### config.mk
export PLATFORM = asap7
export DESIGN_NAME = inst_realign
export DESIGN_NICKNAME = d
export VERILOG_FILES = /design/src/rtl/inst_realign_pkg.sv /design/src/rtl/inst_realign_pick.sv /design/src/rtl/inst_realign.sv
export SDC_FILE = /design/constraint.sdc
export NUM_CORES = 1
export LEC_CHECK = 0
export ABC_CLOCK_PERIOD_IN_PS = 566
export BUFFER_PORTS_ARGS = -buffer_cell BUFx2_ASAP7_75t_R
export CORE_MARGIN = 1
export CORE_UTILIZATION = 45
export CORNER = TC
export CTS_CLUSTER_DIAMETER = 50
export CTS_CLUSTER_SIZE = 20
export DETAILED_ROUTE_END_ITERATION = 7
export PLACE_DENSITY = 0.67
export SKIP_CTS_REPAIR_TIMING = 1
export SYNTH_ARGS = -nofsm -noshare
export SYNTH_HDL_FRONTEND = slang
export SYNTH_SLANG_ARGS = --single-unit
### constraint.sdc
# times in ps, capacitances in fF
create_clock -name clk -period 566 [get_ports clk]
set_clock_uncertainty 10 [all_clocks]
set_input_delay 84.9 -clock clk [delete_from_list [all_inputs] [get_ports clk]]
set_output_delay 84.9 -clock clk [all_outputs]
set_load 3 [all_outputs]
### src/rtl/inst_realign_pkg.sv
// Shared types and helpers for the fetch-side instruction realigner.
package inst_realign_pkg;

  typedef enum logic [1:0] {
    RA_EMPTY     = 2'd0,
    RA_ISSUE     = 2'd1,
    RA_STR_WAIT  = 2'd2,
    RA_STR_ISSUE = 2'd3
  } ra_state_e;

  localparam logic [1:0] LAST_HALF = 2'd3;

  // Any parcel with [1:0]==2'b11 is taken as a 32-bit instruction.
  function automatic logic is_32bit(input logic [15:0] half);
    return half[1:0] == 2'b11;
  endfunction

endpackage

### src/rtl/inst_realign_pick.sv
// Combinational halfword selector: current/next parcel of the held block,
// instruction length, and whether the current instruction ends the block.
module inst_realign_pick
  import inst_realign_pkg::*;
(
  input  logic [63:0] hold_data,
  input  logic [1:0]  ptr,
  output logic [15:0] cur_half,
  output logic [15:0] next_half,
  output logic        is_32,
  output logic        ends_block
);

  logic [1:0] ptr_inc;

  always_comb begin
    ptr_inc    = ptr + 2'd1;
    cur_half   = hold_data[{ptr, 4'd0} +: 16];
    next_half  = hold_data[{ptr_inc, 4'd0} +: 16];
    is_32      = is_32bit(cur_half);
    // A 32-bit parcel at ptr 3 straddles and does not end the block here.
    ends_block = is_32 ? (ptr == 2'd2) : (ptr == LAST_HALF);
  end

endmodule

### src/rtl/inst_realign.sv
// Realigns 8-byte fetch blocks into one 16- or 32-bit instruction per
// handshake, carrying the low half of a block-straddling instruction.
module inst_realign
  import inst_realign_pkg::*;
(
  input  logic        clk,
  input  logic        rst_n,
  input  logic        flush,
  input  logic        fetch_valid,
  output logic        fetch_ready,
  input  logic [63:0] fetch_pc,
  input  logic [63:0] fetch_data,
  output logic        inst_valid,
  input  logic        inst_ready,
  output logic [63:0] inst_pc,
  output logic [31:0] inst_raw,
  output logic        inst_is_rvc
);

  ra_state_e   state_q, state_d;
  logic [63:0] hold_data_q, hold_data_d;
  logic [60:0] hold_base_q, hold_base_d;
  logic [1:0]  ptr_q, ptr_d;
  logic [15:0] carry_half_q, carry_half_d;
  logic [63:0] carry_pc_q, carry_pc_d;

  logic [15:0] cur_half, next_half;
  logic        is_32, ends_block;
  logic        straddle, fetch_fire, inst_fire;

  inst_realign_pick u_pick (
    .hold_data  (hold_data_q),
    .ptr        (ptr_q),
    .cur_half   (cur_half),
    .next_half  (next_half),
    .is_32      (is_32),
    .ends_block (ends_block)
  );

  always_ff @(posedge clk) begin
    if (!rst_n) begin
      state_q      <= RA_EMPTY;
      hold_data_q  <= '0;
      hold_base_q  <= '0;
      ptr_q        <= '0;
      carry_half_q <= '0;
      carry_pc_q   <= '0;
    end else begin
      state_q      <= state_d;
      hold_data_q  <= hold_data_d;
      hold_base_q  <= hold_base_d;
      ptr_q        <= ptr_d;
      carry_half_q <= carry_half_d;
      carry_pc_q   <= carry_pc_d;
    end
  end

  always_comb begin
    straddle    = (state_q == RA_ISSUE) && is_32 && (ptr_q == LAST_HALF);
    inst_valid  = 1'b0;
    inst_pc     = '0;
    inst_raw    = '0;
    fetch_ready = 1'b0;
    case (state_q)
      RA_EMPTY, RA_STR_WAIT: fetch_ready = 1'b1;
      RA_ISSUE: begin
        if (!straddle) begin
          inst_valid  = 1'b1;
          inst_pc     = {hold_base_q, ptr_q, 1'b0};
          inst_raw    = is_32 ? {next_half, cur_half} : {16'h0000, cur_half};
          // Refill in the same cycle the last parcel is consumed.
          fetch_ready = inst_ready && ends_block;
        end
      end
      RA_STR_ISSUE: begin
        inst_valid = 1'b1;
        inst_pc    = carry_pc_q;
        inst_raw   = {hold_data_q[15:0], carry_half_q};
      end
      default: ;
    endcase
    if (flush || !rst_n) fetch_ready = 1'b0;
    if (flush) begin
      inst_valid = 1'b0;
      inst_pc    = '0;
      inst_raw   = '0;
    end
    inst_is_rvc = inst_valid && (inst_raw[1:0] != 2'b11);
    fetch_fire  = fetch_valid && fetch_ready;
    inst_fire   = inst_valid && inst_ready;
  end

  always_comb begin
    state_d      = state_q;
    hold_data_d  = hold_data_q;
    hold_base_d  = hold_base_q;
    ptr_d        = ptr_q;
    carry_half_d = carry_half_q;
    carry_pc_d   = carry_pc_q;
    if (flush) begin
      state_d      = RA_EMPTY;
      carry_half_d = '0;
      carry_pc_d   = '0;
    end else begin
      case (state_q)
        RA_EMPTY: begin
          if (fetch_fire) begin
            hold_data_d = fetch_data;
            hold_base_d = fetch_pc[63:3];
            ptr_d       = fetch_pc[2:1];
            state_d     = RA_ISSUE;
          end
        end
        RA_ISSUE: begin
          if (straddle) begin
            carry_half_d = cur_half;
            carry_pc_d   = {hold_base_q, 3'b110};
            state_d      = RA_STR_WAIT;
          end else if (inst_fire) begin
            if (ends_block) begin
              if (fetch_fire) begin
                hold_data_d = fetch_data;
                hold_base_d = fetch_pc[63:3];
                ptr_d       = fetch_pc[2:1];
              end else begin
                state_d = RA_EMPTY;
              end
            end else begin
              ptr_d = ptr_q + (is_32 ? 2'd2 : 2'd1);
            end
          end
        end
        RA_STR_WAIT: begin
          if (fetch_fire) begin
            hold_data_d = fetch_data;
            hold_base_d = fetch_pc[63:3];
            ptr_d       = fetch_pc[2:1];
            if (fetch_pc == carry_pc_q + 64'd2) begin
              state_d = RA_STR_ISSUE;
            end else begin
              // Non-sequential block: the carried half is meaningless now.
              state_d      = RA_ISSUE;
              carry_half_d = '0;
            end
          end
        end
        RA_STR_ISSUE: begin
          if (inst_fire) begin
            ptr_d   = 2'd1;
            state_d = RA_ISSUE;
          end
        end
        default: state_d = RA_EMPTY;
      endcase
    end
  end

endmodule

# ---- Word level (Yosys, flattened, before mapping)
# Index checks and enable logic that the tools add are counted.
dict set report word_totals {
  regBits 208
  out_inout_bits 99
  wordCells 93
}
dict set report op_classes {
  n_addsub 3
  eq_ne 19
  shift 2
  mux 43
  bitwise 2
  reduce_logical 18
}
# cell n
set ops {}
lappend ops {{64-bit 2-to-1 mux} 6}
lappend ops {{64-bit case mux with 2 select lines} 2}
lappend ops {{61-bit 2-to-1 mux} 4}
lappend ops {{64-bit by 7-bit indexed part select with 16-bit output} 2}
lappend ops {{61-bit case mux with 2 select lines} 1}
lappend ops {{32-bit 2-to-1 mux} 3}
lappend ops {{64-bit by 2-bit adder with 64-bit output, second input constant} 1}
lappend ops {{64-bit == test} 1}
lappend ops {{32-bit case mux with 2 select lines} 1}
lappend ops {{16-bit 2-to-1 mux} 3}
lappend ops {{16-bit case mux with 2 select lines} 1}
lappend ops {{2-bit 2-to-1 mux} 13}
lappend ops {{2-bit != test, second input constant} 9}
lappend ops {{2-bit == test, second input constant} 5}
lappend ops {{3-bit != test, second input constant} 3}
lappend ops {{2-bit case mux with 4 select lines} 1}
lappend ops {{4-bit AND reduction} 2}
lappend ops {{1-bit logical AND} 6}
lappend ops {{2-bit case mux with 3 select lines} 1}
lappend ops {{6-bit AND reduction} 1}
lappend ops {{1-bit 2-to-1 mux} 5}
lappend ops {{5-bit AND reduction} 1}
lappend ops {{1-bit case mux with 2 select lines} 2}
lappend ops {{2-bit nonzero test} 2}
lappend ops {{other kinds (9)} 11}

# ---- Longest topological paths before layout
# Gate-level depths: netlist of run 1.
dict set report logic_depth {
  depth_word 13
  ltp_mapped 15
}

# ---- Cells and area by module
# Synthesis of run 1 repeated with hierarchy kept, for this count alone.
dict set report unflattened {
  cells_unflattened 1667
  area_unflattened_um2 203.114
}
# module instances cells_per_inst area_each_um2
set modules_own_cells {}
lappend modules_own_cells {inst_realign 1 1483 185.137}
lappend modules_own_cells {inst_realign_pick 1 184 17.977}

# ---- Worst setup path after synthesis of run 1
# No wires, ideal clock.
dict set report synth_timing {
  path_kind {register -> register}
  start {register carry_pc_q[4]}
  end {register carry_half_q[2]}
  setup_time_ps 20.6
  arrival_time_ps 486.1
  required_time_ps 535.4
  setup_slack_ps 49.3
  stages_incl_launch_ff 16
  n_path_buf 5
  cell_sequence {DFFHQNx1 > BUFx6f > OR4x1 > BUFx6f > OR4x1 > BUFx6f > OR3x2 > BUFx6f > OR3x1 > XNOR2x2 > AND4x1 > AND4x1 > AOI21x1 > BUFx6f > OR3x1 > NAND2x1}
}
dict set report synth_via {
  elab_chain_cells 4
}
# item line
set synth_lines {}
lappend synth_lines {{start, declared} inst_realign.sv:25} ;# logic [63:0] carry_pc_q, carry_pc_d;
lappend synth_lines {{start signal, assigned} inst_realign.sv:54} ;# carry_pc_q <= carry_pc_d;
lappend synth_lines {{64-bit by 2-bit adder with 64-bit output} inst_realign.sv:138} ;# if (fetch_pc == carry_pc_q + 64'd2) begin
lappend synth_lines {{64-bit == test} inst_realign.sv:138}
lappend synth_lines {{2-bit != test (no line)} --}
lappend synth_lines {{4-bit AND reduction (no line)} --}
lappend synth_lines {{end signal, assigned} inst_realign.sv:53} ;# carry_half_q <= carry_half_d;
lappend synth_lines {{end, declared} inst_realign.sv:24} ;# logic [15:0] carry_half_q, carry_half_d;
# Every way passes these cells.
# A chain may end at the register's enable or synchronous reset.

# ---- Final worst setup path of run 1
dict set report layout_timing {
  start {register ptr_q[1]}
  end {register hold_data_q[4]}
}
dict set report layout_via {
  elab_chain_cells 13
}
# item line
set layout_lines {}
lappend layout_lines {{start, declared} inst_realign.sv:23} ;# logic [1:0] ptr_q, ptr_d;
lappend layout_lines {{start signal, assigned} inst_realign.sv:52} ;# ptr_q <= ptr_d;
lappend layout_lines {{64-bit by 7-bit indexed part select with 16-bit output} inst_realign_pick.sv:18} ;# cur_half = hold_data[{ptr, 4'd0} +: 16];
lappend layout_lines {{2-bit == test} inst_realign_pkg.sv:15} ;# return half[1:0] == 2'b11;
lappend layout_lines {{1-bit 2-to-1 mux / 1-bit logical AND (equally long branches)} {inst_realign_pick.sv:22, inst_realign.sv:59}}
lappend layout_lines {{1-bit logical AND, on equally long branches} {inst_realign.sv:72, inst_realign.sv:59}}
lappend layout_lines {{1-bit 2-to-1 mux} inst_realign.sv:67} ;# if (!straddle) begin
lappend layout_lines {{1-bit case mux with 2 select lines} inst_realign.sv:64} ;# case (state_q)
lappend layout_lines {{1-bit 2-to-1 mux} inst_realign.sv:82} ;# if (flush || !rst_n) fetch_ready = 1'b0;
lappend layout_lines {{1-bit logical AND} inst_realign.sv:89} ;# fetch_fire = fetch_valid && fetch_ready;
lappend layout_lines {{64-bit 2-to-1 mux (4 in a row)} --}
lappend layout_lines {{64-bit case mux with 2 select lines} --}
lappend layout_lines {{end signal, assigned} inst_realign.sv:50} ;# hold_data_q <= hold_data_d;
lappend layout_lines {{end, declared} inst_realign.sv:21} ;# logic [63:0] hold_data_q, hold_data_d;
# Several ways; a longest one is shown, not always the timed one. The select of a mux whose other input is x is not followed.

==> summary by stage, run 1 <==
Clocking
TritonCTS built the clock tree. The clock passes through at most 3 buffers. The number of clock sinks seen by CTS is 207. The number of buffers created by CTS is 14. The clock slew seen by the registers of the worst setup and hold paths is 25 ps. CTS placed an instance of BUFx4_ASAP7_75t_R at the clock tree root. The number of H-tree levels is 1.

At the later pin of the worst-skew pair, clock insertion delay measures 93 ps.

Placed design
The count of buffers added on input and output ports is 230. Once detailed placement completed, the half-perimeter wirelength came to 3.67 mm. In this run the cell area measured after placement is 209 um2. The congestion estimate from routability-driven global placement came to 0.571.

Cells and area
Summing all multi-input logic gate instances after layout gives 117 um2. Fill cells in the final layout number 2263. From synthesis to final layout, the design area changed by 10.0%. After routing the design area is 214 um2.

The fraction of final layout cells sized beyond drive strength 1 is 51.1%. The antenna diode count is 0. The core occupancy in the finished layout is 50.2%.

In the final design database the tool counted 1825 nets. The storage element area is 60.4 um2.

Yosys
Synthesis handed over a netlist of 1539 instances. For this run, the leading register cell type out of synthesis is DFFHQNx1_ASAP7_75t_R. A synthesized cell averages 0.126 um2. The portion of synthesized cell area occupied by the leading cell type is 31.1%. The net count after synthesis is 1672.

Synthesis instantiated 44 different standard cells from the library. The cell area that synthesis handed to floorplanning was 194 um2. The library cell with the largest summed area after synthesis is DFFHQNx1_ASAP7_75t_R.

Yosys attributes the largest share of cell area to DFFHQNx1_ASAP7_75t_R (31%), OA211x2_ASAP7_75t_R (13%), OAI22x1_ASAP7_75t_R (7.1%). The fraction of registers with async set or reset after synthesis is 0%. The number of synthesized register bits is 207. For this run, the register share of the synthesized area comes to 31.1%. For this run, the number of Yosys warnings is 1.

Setup path
The worst setup path is launched from a flop. Data arrives at the worst endpoint at 623 ps. In this run the critical register-to-register path is launched from ptr_q[1]. In this run the worst path has a maximum fanout of 178. Counting cells, the worst reg-to-reg path comes to 9.

In this run the critical register-to-register path is captured at hold_data_q[4]. The flop-to-flop setup slack is 18 ps. The critical path endpoint category is a flop.

The worst setup path is of the flop to flop kind. The required time at the endpoint of the critical path is 641 ps.

Power and ir drop
The switching part of the total power is 26.5%. For this design the ratio of total power to cell area is 3860 nW/um2. Sequential cells account for 55.8% of the total power. The peak supply drop is 1.62 mV. Internal power comes to 606 uW. The combinational share of power is 15.8%. The leakage dissipation is 208 nW. The clock share of power is 28.4%.

The net switching power is 219 uW.

GRT
After global routing the overflow that remains totals 0. The pin count of the biggest net entering global routing is 179. In the global route stage, overall resource usage came out at 11.5%.

The number of global-route vias before repair is 13649. The first global-routing pass estimated 7.55 mm of wire.

Route
For this run, design rule violations remaining after detail routing come to 0. The routed wirelength normalized by instance count is 2.77 um. The total detailed-routing wirelength is 5.13 mm. Detailed routing inserted a total of 15234 vias. The number of nets still failing antenna checks after routing is 0. The number of iterations in the first detailed-routing pass is 4. The detailed router finished its first iteration with 348 violations. The ratio of routed vias to standard cells is 8.24.

Floorplan
The die area is 519 um2. During I/O placement, the number of pins put on the boundary was 232. The number of standard-cell rows in the floorplan is 76.

From bottom edge to top edge, the die measures 22.8 um. The placeable core region is 426 um2. Measured along the x axis, the die boundary spans 22.8 um. For this configuration, the core starts out at a cell density of 45.6%.

STA
Setup repair after global routing left no endpoint under its margin. The count of endpoints failing hold in the final timing report is 0. Setup violations remaining at the end of the flow were counted as 0.

The headroom to the max-slew limit is -10.3%. The slew of the pin with the lowest slew margin is 353 ps. Static timing analysis puts the maximum clock frequency at 1.83 GHz. The final max-slew violation count came to 36. Counting I/O delays and the setup requirement, the final critical path takes 548 ps. The final critical-path share of the clock period is 96.7%.

Min path
The start point of the worst min-delay path is fetch_data[2]. The worst hold path passes through 2 cells. The path category of the worst min-delay check is input port to flop. The worst hold path terminates at hold_data_q[2].

Run
Max-cap violations in this run came to 0.

Run status
The checks that failed: max-slew violations. The flow ran to the end, but the final reports show violations.
per-layer routing:
layer  vias up  GRT usage [%]  routed length, um
M1        5717              -                  -
M2        8398           28.0               1990
M3         962           22.7               2430
M4         157           3.01                557
M5           0           1.97                145
M6           0              0                  0
M7           -              0                  0
layout make-up:
class,instances,share of cell area [%]
flip-flops and latches,207,28.3
well taps,152,2.07
repair buffers,283,10.8
tie cells,1,0.0205
clock inverters,1,0.191
clock buffers,19,1.26
inverters,123,2.55
multi-input cells,1062,54.8
layout by cell type (no fill, tap or decap), types with 6 or more instances in the layout:
cell | Yosys | final
AND2x2_ASAP7_75t_R | 104 | 103
AND3x1_ASAP7_75t_R | 6 | 6
AND4x1_ASAP7_75t_R | 9 | 9
AND5x1_ASAP7_75t_R | 10 | 10
AO21x1_ASAP7_75t_R | 27 | 26
AOI21x1_ASAP7_75t_R | 6 | 6
BUFx2_ASAP7_75t_R | 132 | 234
BUFx3_ASAP7_75t_R | 2 | 41
BUFx8_ASAP7_75t_R | 0 | 14
DFFHQNx1_ASAP7_75t_R | 207 | 206
INVx1_ASAP7_75t_R | 123 | 120
NAND2x1_ASAP7_75t_R | 156 | 156
NOR2x1_ASAP7_75t_R | 12 | 12
OA211x2_ASAP7_75t_R | 222 | 222
OA21x2_ASAP7_75t_R | 27 | 27
OAI21x1_ASAP7_75t_R | 29 | 29
OAI22x1_ASAP7_75t_R | 95 | 95
OR2x2_ASAP7_75t_R | 104 | 103
OR3x1_ASAP7_75t_R | 57 | 57
OR4x1_ASAP7_75t_R | 72 | 72
OR5x1_ASAP7_75t_R | 9 | 9
XNOR2x2_ASAP7_75t_R | 49 | 49
XOR2x2_ASAP7_75t_R | 34 | 34
critical path, cell delays in order, from the launching register on:
cell,delay [ps]
DFFHQNx2_ASAP7_75t_R,80
BUFx16f_ASAP7_75t_R,32
AND2x2_ASAP7_75t_R,22
AO211x2_ASAP7_75t_R,27
AO22x1_ASAP7_75t_R,42
XNOR2x2_ASAP7_75t_R,38
AO31x2_ASAP7_75t_R,26
NAND3x1_ASAP7_75t_R,19
BUFx24_ASAP7_75t_R,42
OA211x2_ASAP7_75t_R,91
how the worst max path moves through the flow:
stage | cells past startpoint | endpoint | start | slack [ps]
floorplan | 15 | carry_half_q[2] | carry_pc_q[4] | 49
global placement | 11 | carry_half_q[0] | carry_pc_q[5] | 31
detailed placement | 11 | carry_half_q[14] | carry_pc_q[5] | 25
CTS | 8 | inst_pc[20] | ptr_q[1] | -23
global route | 8 | inst_pc[27] | ptr_q[0] | 2
finish | 9 | hold_data_q[4] | ptr_q[1] | 18
through the flow:
stage | worst slack (ps) | total power, mW | instances | hold slack [ps] | TNS (ps)
6_report | 18.4 | 0.825 | 1848 | 12.7 | 0
5_1_grt | 1.98 | 0.844 | 1848 | 4.82 | 0
4_1_cts | -22.6 | 0.823 | 1842 | 8.59 | -1173
3_5_place_dp | 25.1 | 0.605 | 1822 | 53.2 | 0
3_3_place_gp | 31.2 | 0.605 | 1822 | 53.4 | 0
2_1_floorplan | 49.3 | 0.573 | 1539 | 50.1 | 0
synthesized netlist by cell type (2+ instances only):
master                count
OA211x2_ASAP7_75t_R     222
DFFHQNx1_ASAP7_75t_R    207
NAND2x1_ASAP7_75t_R     156
BUFx2_ASAP7_75t_R       132
INVx1_ASAP7_75t_R       123
AND2x2_ASAP7_75t_R      104
OR2x2_ASAP7_75t_R       104
OAI22x1_ASAP7_75t_R      95
OR4x1_ASAP7_75t_R        72
OR3x1_ASAP7_75t_R        57
XNOR2x2_ASAP7_75t_R      49
XOR2x2_ASAP7_75t_R       34
OAI21x1_ASAP7_75t_R      29
AO21x1_ASAP7_75t_R       27
OA21x2_ASAP7_75t_R       27
NOR2x1_ASAP7_75t_R       12
AND5x1_ASAP7_75t_R       10
AND4x1_ASAP7_75t_R        9
BUFx6f_ASAP7_75t_R        9
OR5x1_ASAP7_75t_R         9
AND3x1_ASAP7_75t_R        6
AOI21x1_ASAP7_75t_R       6
AO211x2_ASAP7_75t_R       5
OA22x2_ASAP7_75t_R        5
NOR3x1_ASAP7_75t_R        4
AO22x1_ASAP7_75t_R        3
AO31x2_ASAP7_75t_R        2
AOI22x1_ASAP7_75t_R       2
BUFx3_ASAP7_75t_R         2
NAND3x1_ASAP7_75t_R       2
XNOR2x1_ASAP7_75t_R       2
cells by family after synthesis:
family	count (synthesis)	synth area share, %
simple gates	548	25.9
fa+ha+maj	1	0.0676
compound gates	428	27.2
other cells	1	0.0225
xor+xnor	85	7.03
flops	207	31.1
buf+inv	269	8.66
power by group through the flow:
stage | clock network [mW] | registers, mW | logic (mW)
finish | 0.234 | 0.460 | 0.130
global route | 0.248 | 0.461 | 0.136
CTS | 0.236 | 0.460 | 0.127
detailed placement | 0 | 0.478 | 0.127
global placement | 0 | 0.478 | 0.126
floorplan | 0 | 0.477 | 0.0966
registers in the layout (all words and copies together), names as in the netlist:
| name | cells |
|---|---|
| ptr_q | 2 |
| carry_pc_q | 62 |
| hold_data_q | 64 |
| carry_half_q | 16 |
| state_q | 2 |
| hold_base_q | 61 |
No activity file was read; power rests on OpenSTA's default activity.
==> run 2, diff against run 1 <==
--- a/config.mk
+++ b/config.mk
@@ -5,6 +5,7 @@
 export SDC_FILE = /design/constraint.sdc
 export NUM_CORES = 1
 export LEC_CHECK = 0
+export ABC_AREA = 1
 export ABC_CLOCK_PERIOD_IN_PS = 566
 export BUFFER_PORTS_ARGS = -buffer_cell BUFx2_ASAP7_75t_R
 export CORE_MARGIN = 1
@@ -13,8 +14,10 @@
 export CTS_CLUSTER_DIAMETER = 50
 export CTS_CLUSTER_SIZE = 20
 export DETAILED_ROUTE_END_ITERATION = 7
-export PLACE_DENSITY = 0.67
+export PLACE_DENSITY = 0.66
+export RECOVER_POWER = 100
 export SKIP_CTS_REPAIR_TIMING = 1
 export SYNTH_ARGS = -nofsm -noshare
 export SYNTH_HDL_FRONTEND = slang
 export SYNTH_SLANG_ARGS = --single-unit
+export TNS_END_PERCENT = 10
==> run 2 against run 1 <==
Effect of this change: the flow now finishes without violations; register-to-register slack improved by 15 ps; synthesized area increased by 13%; clock-buffer cell count decreased by 5; worst setup slack got worse by 5.4 ps; total power increased by 12%.
==> summary by stage, run 2 <==
Yosys
The portion of synthesized cell area occupied by the leading cell type was 27.6% (-3.5 points). The count of warnings emitted by yosys was 1 (unchanged). The number of synthesized register bits was 207 (unchanged). The net count after synthesis was 2008 (+20%). The commonest cells after synthesis are OA21x2_ASAP7_75t_R (381), INVx1_ASAP7_75t_R (272), DFFHQNx1_ASAP7_75t_R (207), NOR2x1_ASAP7_75t_R (152), NAND2x1_ASAP7_75t_R (151). The area of the mapped netlist is 219 um2 (+13%).

The fraction of registers with async set or reset after synthesis is 0% (unchanged). The library cell with the largest summed area after synthesis is DFFHQNx1_ASAP7_75t_R. The count of distinct cell types in the synthesized netlist was 37 (-16%). The number of cells produced by synthesis came to 1875 (+22%).

For this run, the leading register cell type out of synthesis is DFFHQNx1_ASAP7_75t_R. Ranked by total cell area, the synthesized netlist is headed by DFFHQNx1_ASAP7_75t_R (28%), OA21x2_ASAP7_75t_R (18%), NOR2x1_ASAP7_75t_R (6.1%). The sequential element share of the synthesized area is 27.6% (-3.5 points). The most common cell in the synthesized netlist is OA21x2_ASAP7_75t_R.

The average cell area after synthesis is 0.117 um2 (-7.5%).

STA
The count of endpoints failing hold in the final timing report came to 0 (unchanged). The worst slack on hold paths was 25.6 ps (+12.9 ps). Setup repair after global routing could not meet its margin everywhere.

The final max-slew violation count was 0 (-100%). The number of endpoints failing setup at the final stage is 0 (unchanged). The headroom to the max-slew limit came to 6.39% (+17 points). The final critical delay including setup and external delays is 553 ps (+5.39 ps). The maximum operating frequency came to 1.81 GHz (-0.97%). The worst-case setup margin in the final layout is 13.1 ps (-5.39 ps). The slew of the pin with the lowest slew margin is 300 ps (-53.3 ps). The final critical-path share of the clock period is 97.7% (+0.95 points). The setup total negative slack came to 0 ps (unchanged).

Route
The post-route M2 wirelength came to 2.22 mm (+11%). The ratio of routed vias to standard cells is 7.69 (-6.7%). Routed signal wires occupy layers up through M5. The number of iterations in the first detailed-routing pass is 4 (unchanged).

The wire length on M4 is 596 um (+7.0%). The routed wirelength normalized by instance count was 2.60 um (-6.3%). The total detailed-routing wirelength is 5.71 mm (+11%). The number of design-rule violations left by the first detailed-router iteration was 498 (+43%). The total DRC errors in the routed layout is 0 (unchanged). The detailed-route via count was 16890 (+11%).

The number of nets still failing antenna checks after routing came to 0 (unchanged). The routed length on M3 is 2.75 mm (+13%).

Cells and area
The number of flip-flops in the largest register is 64 (unchanged). The storage element area is 60.4 um2 (about the same). Counting flops per register, the top entry is hold_data_q.

Compared with the post-synthesis result, the final layout area differs by 9.33%. The number of fill cells was 2554 (+13%). The antenna diode count is 0 (unchanged). The library cell used most frequently in the layout, excluding fill and tap cells, is OA21x2_ASAP7_75t_R. The largest registers in the layout are hold_data_q x64, carry_pc_q x62, hold_base_q x61. The net total in the final layout is 2168 (+19%).

The area taken by multi-input logic gates is 137 um2 (+17%). The fraction of final layout cells sized beyond drive strength 1 came to 45.6% (-5.5 points). The library cells used most frequently in the layout, excluding fill and tap cells, are OA21x2_ASAP7_75t_R (381), INVx1_ASAP7_75t_R (267), BUFx2_ASAP7_75t_R (233), DFFHQNx1_ASAP7_75t_R (205), NAND2x1_ASAP7_75t_R (153).

Min path
The worst hold path belongs to the class input port to flop.

Clocking
The deepest clock path buffer count is 3 (unchanged). The number of clock sinks seen by CTS is 207 (unchanged). The clock slew seen by the registers of the worst setup and hold paths is 18 ps (-8 ps). The number of buffers created by CTS is 14 (unchanged). TritonCTS built the clock tree. In this run the clock root is driven by a BUFx8_ASAP7_75t_R. The number of H-tree levels was 1 (unchanged). The clock latency on the worst-skew pair was 86 ps (-7 ps).

Run
The number of maximum-capacitance constraint violations was 0 (unchanged).

Power and ir drop
The peak supply drop is 3.09 mV (+91%). The total power came to 926 uW (+12%). The power density over the cells came to 3870 nW/um2 (+0.16%).

The leakage dissipation came to 220 nW (+5.6%).

Setup path
The nature of the critical path startpoint is a flop. The critical path endpoint category is an output pin. The critical-path maximum fanout is 46 (-74%). The critical path arrival is 458 ps (-165 ps). The required time at the endpoint of the critical path is 471 ps (-170 ps). The start-to-end type of the worst setup path is flop to output pin.

GRT
The first-pass GRT wire length was 8.59 mm (+14%). The overall global routing resource usage came to 11.5% (+0.062 points). The final global-route overflow total is 0 (unchanged). The number of global-route vias before repair is 15190 (+11%). The pin count of the biggest net entering global routing is 89 (-50%).

Floorplan
The die area is 578 um2 (+12%). The placeable core region came to 481 um2 (+13%). The floorplan die height is 24.1 um (+5.6%).

The initial standard-cell utilization of the core was 45.5% (-0.12 points). The number of standard-cell rows in the floorplan is 81 (+6.6%). The I/O pin count is 232 (unchanged). The horizontal die dimension is 24.1 um (+5.6%).

Placed design
The number of port buffers is 230 (unchanged). The last weighted congestion value of the routability-driven placer was 0.613 (+7.3%). The half-perimeter wire length of the detailed placement result is 4.27 mm (+16%). The worst-case setup slack after placement came to 58.7 ps (+33.5 ps).

Run status
The run finished with clean final reports.
run 2: cell types whose count changed in the layout (fill, tap and decap cells not counted), sizes merged, moves of 29 or more:
cell   change
OA21     +354
OA211    -222
INV      +152
NOR2     +146
OR2      -100
OAI22     -95
AO32      +79
OR4       -71
OR3       -50
AOI21     +39
AND2      +38
XOR2      +34
NAND3     +29
NOR3      +29
run 2: final timing paths:
check	start	end	slack (ps)	depth (start not counted)
worst max-delay path	ptr_q[0]	inst_pc[13]	13	12
worst min-delay path	fetch_data[58]	hold_data_q[58]	26	3
worst max register to register	carry_pc_q[2]	carry_half_q[2]	34	14
worst min register to register	carry_half_q[14]	carry_half_q[14]	54	3
run 2: area by class of cell:
type	count	area share (%)
well taps	162	1.97
tie cells	1	0.0183
flip-flops and latches	207	25.2
multi-input cells	1275	57.4
inverters	275	5.09
clock inverters	2	0.329
clock buffers	14	1.69
repair buffers	261	8.29
run 2: per-stage QoR:
| stage | area [um2] | std cells | utilization [%] |
|---|---|---|---|
| floorplan | 219 | 1875 | - |
| global placement | 234 | 2174 | 48.7 |
| detailed placement | 234 | 2174 | 48.7 |
| CTS | 239 | 2190 | 49.7 |
| global route | 239 | 2197 | 49.8 |
| finish | 239 | 2197 | 49.8 |
run 2: critical path: stages (launching register included):
cell                  delay (ps)
DFFHQNx2_ASAP7_75t_R          74
INVx3_ASAP7_75t_R             21
NOR2x1_ASAP7_75t_R            18
NAND2x1_ASAP7_75t_R           18
NAND2x1_ASAP7_75t_R           12
AOI21x1_ASAP7_75t_R           13
INVx1_ASAP7_75t_R             15
AND2x2_ASAP7_75t_R            28
AOI21x1_ASAP7_75t_R           18
BUFx4f_ASAP7_75t_R            43
AO32x1_ASAP7_75t_R            43
AND2x2_ASAP7_75t_R            23
BUFx2_ASAP7_75t_R             24
run 2: cells by family (layout without fill, tap and decap cells):
| family | count (synthesis) | count (layout) | synth area share [%] |
|---|---|---|---|
| and+or+nand+nor | 546 | 546 | 24.5 |
| buffers and inverters | 392 | 552 | 9.63 |
| AOI/OAI and AO/OA | 630 | 630 | 31.0 |
| other | 1 | 1 | 0.0200 |
| DFF | 207 | 207 | 27.6 |
| xor gates and xnor gates | 99 | 99 | 7.26 |
run 2: power breakdown:
group | switching (mW) | internal (mW)
Combinational | 0.0789 | 0.0735
Clock | 0.160 | 0.156
Sequential | 0.00418 | 0.453
Total | 0.243 | 0.683
run 2: layer usage:
layer / track usage (%) / up-vias
M1: - / 6480
M3: 23.2 / 1112
M4: 2.93 / 145
M2: 27.8 / 9153
M6: 0 / 0
M7: 0 / -
M5: 2.04 / 0
==> run 3, diff against run 2 <==
==> constraint.sdc (replaced) <==
# times in ps, capacitances in fF
create_clock -name clk -period 566 [get_ports clk]
set_clock_uncertainty 10 [all_clocks]
set_input_delay 56.6 -clock clk [delete_from_list [all_inputs] [get_ports clk]]
set_output_delay 56.6 -clock clk [all_outputs]
set_load 3 [all_outputs]
==> run 3 against run 2 <==
Effect of this change: fmax increased by 0.76%; critical path depth unchanged; combinational power increased by 4%; largest cell class unchanged; global-route usage hardly changed; highest routed layer unchanged; via count grew 0.87%; critical endpoint is now inst_pc[33].
==> summary by stage, run 3 (synthesis results as in run 2) <==
Cells and area
The number of fill cells is 2585 (+1.2%). The antenna diode count is 0 (unchanged). The fraction of final layout cells sized beyond drive strength 1 is 47.1% (+1.5 points). In the layout the commonest cells are OA21x2_ASAP7_75t_R (381), BUFx2_ASAP7_75t_R (302), INVx1_ASAP7_75t_R (268), DFFHQNx1_ASAP7_75t_R (205), NOR2x1_ASAP7_75t_R (154). Leaving out fill and tap cells, the most frequent cell in the layout is OA21x2_ASAP7_75t_R.

The number of flip-flops in the largest register is 64 (unchanged). Compared with the post-synthesis result, the final layout area differs by 11.1%. The net total in the final layout came to 2229 (+2.8%). The largest registers in the layout are hold_data_q x64, carry_pc_q x62, hold_base_q x61. Counting flops per register, the top entry is hold_data_q.

Route
The routed length on M3 is 2.75 mm (+0.15%). The detailed-route via count came to 17037 (+0.87%). The total detailed-routing wirelength is 5.74 mm (+0.47%).

The number of iterations in the first detailed-routing pass is 4 (unchanged). The routed wirelength normalized by instance count came to 2.54 um (-2.2%). The post-route M2 wirelength is 2.25 mm (+1.3%). The number of nets still failing antenna checks after routing is 0 (unchanged). The ratio of routed vias to standard cells is 7.55 (-1.9%). The number of design-rule violations left by the first detailed-router iteration is 386 (-22%). The wire length on M4 is 582 um (-2.3%). The total DRC errors in the routed layout is 0 (unchanged).

Placed design
The half-perimeter wire length of the detailed placement result came to 4.25 mm (-0.52%). The last weighted congestion value of the routability-driven placer was 0.611 (-0.18%). The number of port buffers came to 230 (unchanged). The worst-case setup slack after placement was 48.9 ps (-9.72 ps).

Floorplan
The floorplan die height is 24.1 um (unchanged). The I/O pin count is 232 (unchanged). The number of standard-cell rows in the floorplan is 81 (unchanged).

The horizontal die dimension is 24.1 um (unchanged). The die area is 578 um2 (unchanged). The placeable core region is 481 um2 (unchanged). The initial standard-cell utilization of the core is 45.5% (unchanged).

Setup path
The signal on the critical path passes through INVx3 > NOR2x1 > NAND2x1 > NAND2x1 > AOI21x1 > INVx1 > AND2x2 > AOI21x1 > BUFx3 > AO32x1 > AND2x2 > BUFx2. The required time at the endpoint of the critical path was 499 ps (+28 ps). The critical path endpoint category is an output pin.

The slowest stage of the critical path belongs to the cell DFFHQNx2_ASAP7_75t_R. The critical-path maximum fanout is 43 (-6.5%). STA classifies the critical path startpoint as a flop. The critical path arrival is 482 ps (+24 ps). The delay of the slowest cell on the worst path is 85 ps (+11 ps). The setup path with the least slack is of type flop to output pin.

Clocking
The number of buffers created by CTS came to 14 (unchanged). The number of H-tree levels was 1 (unchanged). The clock latency on the worst-skew pair is 87 ps (about the same). The clock slew seen by the registers of the worst setup and hold paths is 18 ps (about the same). The number of clock sinks seen by CTS is 207 (unchanged). The deepest clock path buffer count is 3 (unchanged). The TritonCTS clock tree is done. The clock root buffer is BUFx8_ASAP7_75t_R.

STA
The maximum operating frequency was 1.82 GHz (+0.76%). The final critical-path share of the clock period was 97.0% (-0.74 points). The slew of the pin with the lowest slew margin is 250 ps (-49.7 ps). The number of endpoints failing setup at the final stage is 0 (unchanged). Setup repair after global routing left no endpoint under its margin. The count of endpoints failing hold in the final timing report is 0 (unchanged). The final max-slew violation count is 0 (unchanged). The headroom to the max-slew limit is 21.9% (+16 points).

The final critical delay including setup and external delays came to 549 ps (-4.17 ps). The worst slack on hold paths was 1.74 ps (-23.8 ps). The setup total negative slack is 0 ps (unchanged). The worst-case setup margin in the final layout came to 17.2 ps (+4.17 ps).

Min path
The tightest min-delay check is of the input port to flop type.

Power and ir drop
The power density over the cells is 3840 nW/um2 (-0.73%). The sequential group share of total power is 48.9% (-0.5 points). The internal power came to 688 uW (+0.74%). The clock share of power came to 34.0% (-0.2 points). The peak supply drop is 3.52 mV (+14%). The combinational share of power is 17.0% (+0.5 points).

The switching part of the total power is 26.4% (+0.12 points). The leakage dissipation is 222 nW (+1.0%). The net switching power was 246 uW (+1.4%).

GRT
The number of global-route vias before repair came to 15210 (+0.13%). The final global-route overflow total is 0 (unchanged). The first-pass GRT wire length is 8.56 mm (-0.36%).

The overall global routing resource usage is 11.5% (-0.043 points). The pin count of the biggest net entering global routing is 93 (+4.5%).

Run
The number of maximum-capacitance constraint violations was 0 (unchanged).

Run status
The flow ran to the end, and the final reports show no timing, DRC or antenna violations.
==> run 3: cell count changes in the layout (fill, tap and decap cells not counted), sizes merged <==
cell and change:
BUF +61
==> run 3: final timing paths <==
path                    start  slack, ps                to  depth (start not counted)
max                  ptr_q[0]         17       inst_pc[33]                         12
min            fetch_data[49]          2   hold_data_q[49]                          3
max reg2reg          ptr_q[0]         23   hold_data_q[27]                         15
min reg2reg  carry_half_q[10]         54  carry_half_q[10]                          3
==> run 3: area by class of cell <==
| class | instances | area, um2 | share of cell area (%) |
|---|---|---|---|
| tie | 1 | 0.0437 | 0.0180 |
| timing repair buffer | 322 | 23.9 | 9.82 |
| clock inverter | 2 | 0.787 | 0.324 |
| clock buffer | 14 | 4.05 | 1.67 |
| multi-input combinational | 1275 | 137 | 56.4 |
| tap | 162 | 4.72 | 1.94 |
| inverter | 275 | 12.1 | 4.99 |
| sequential | 207 | 60.4 | 24.8 |
==> run 3: critical path, delay by kind of cell (launching register included) <==
| family | cells | cell delay, ps |
|---|---|---|
| AO/OA/AOI/OAI | 3 | 72 |
| buffers and inverters | 4 | 118 |
| flip-flops | 1 | 85 |
| AND/OR/NAND/NOR | 5 | 99 |
==> run 3: power groups by stage <==
stage          Sequential (mW)  Combinational (mW)  Clock [mW]
2_1_floorplan            0.470               0.119           0
3_3_place_gp             0.471               0.150           0
3_5_place_dp             0.471               0.150           0
4_1_cts                  0.458               0.151       0.319
5_1_grt                  0.457               0.166       0.331
6_report                 0.457               0.159       0.318
==> run 3: stage by stage <==
step | utilization [%] | total power, mW | std cells | area (um2)
6_report | 50.6 | 0.934 | 2258 | 243
5_1_grt | 50.6 | 0.954 | 2258 | 243
4_1_cts | 49.7 | 0.928 | 2191 | 239
3_5_place_dp | 48.7 | 0.621 | 2175 | 234
3_3_place_gp | 48.7 | 0.621 | 2175 | 234
2_1_floorplan | - | 0.589 | 1875 | 219
==> run 3: per-layer routing <==
metal  track usage [%]  part of all wire (%)  vias to the layer above
M2                27.6                    39                     9282
M6                   0                     0                        0
M3                22.9                    48                     1015
M1                   -                     -                     6601
M7                   0                     0                        -
M5                2.03                   2.8                        0
M4                3.38                    10                      139
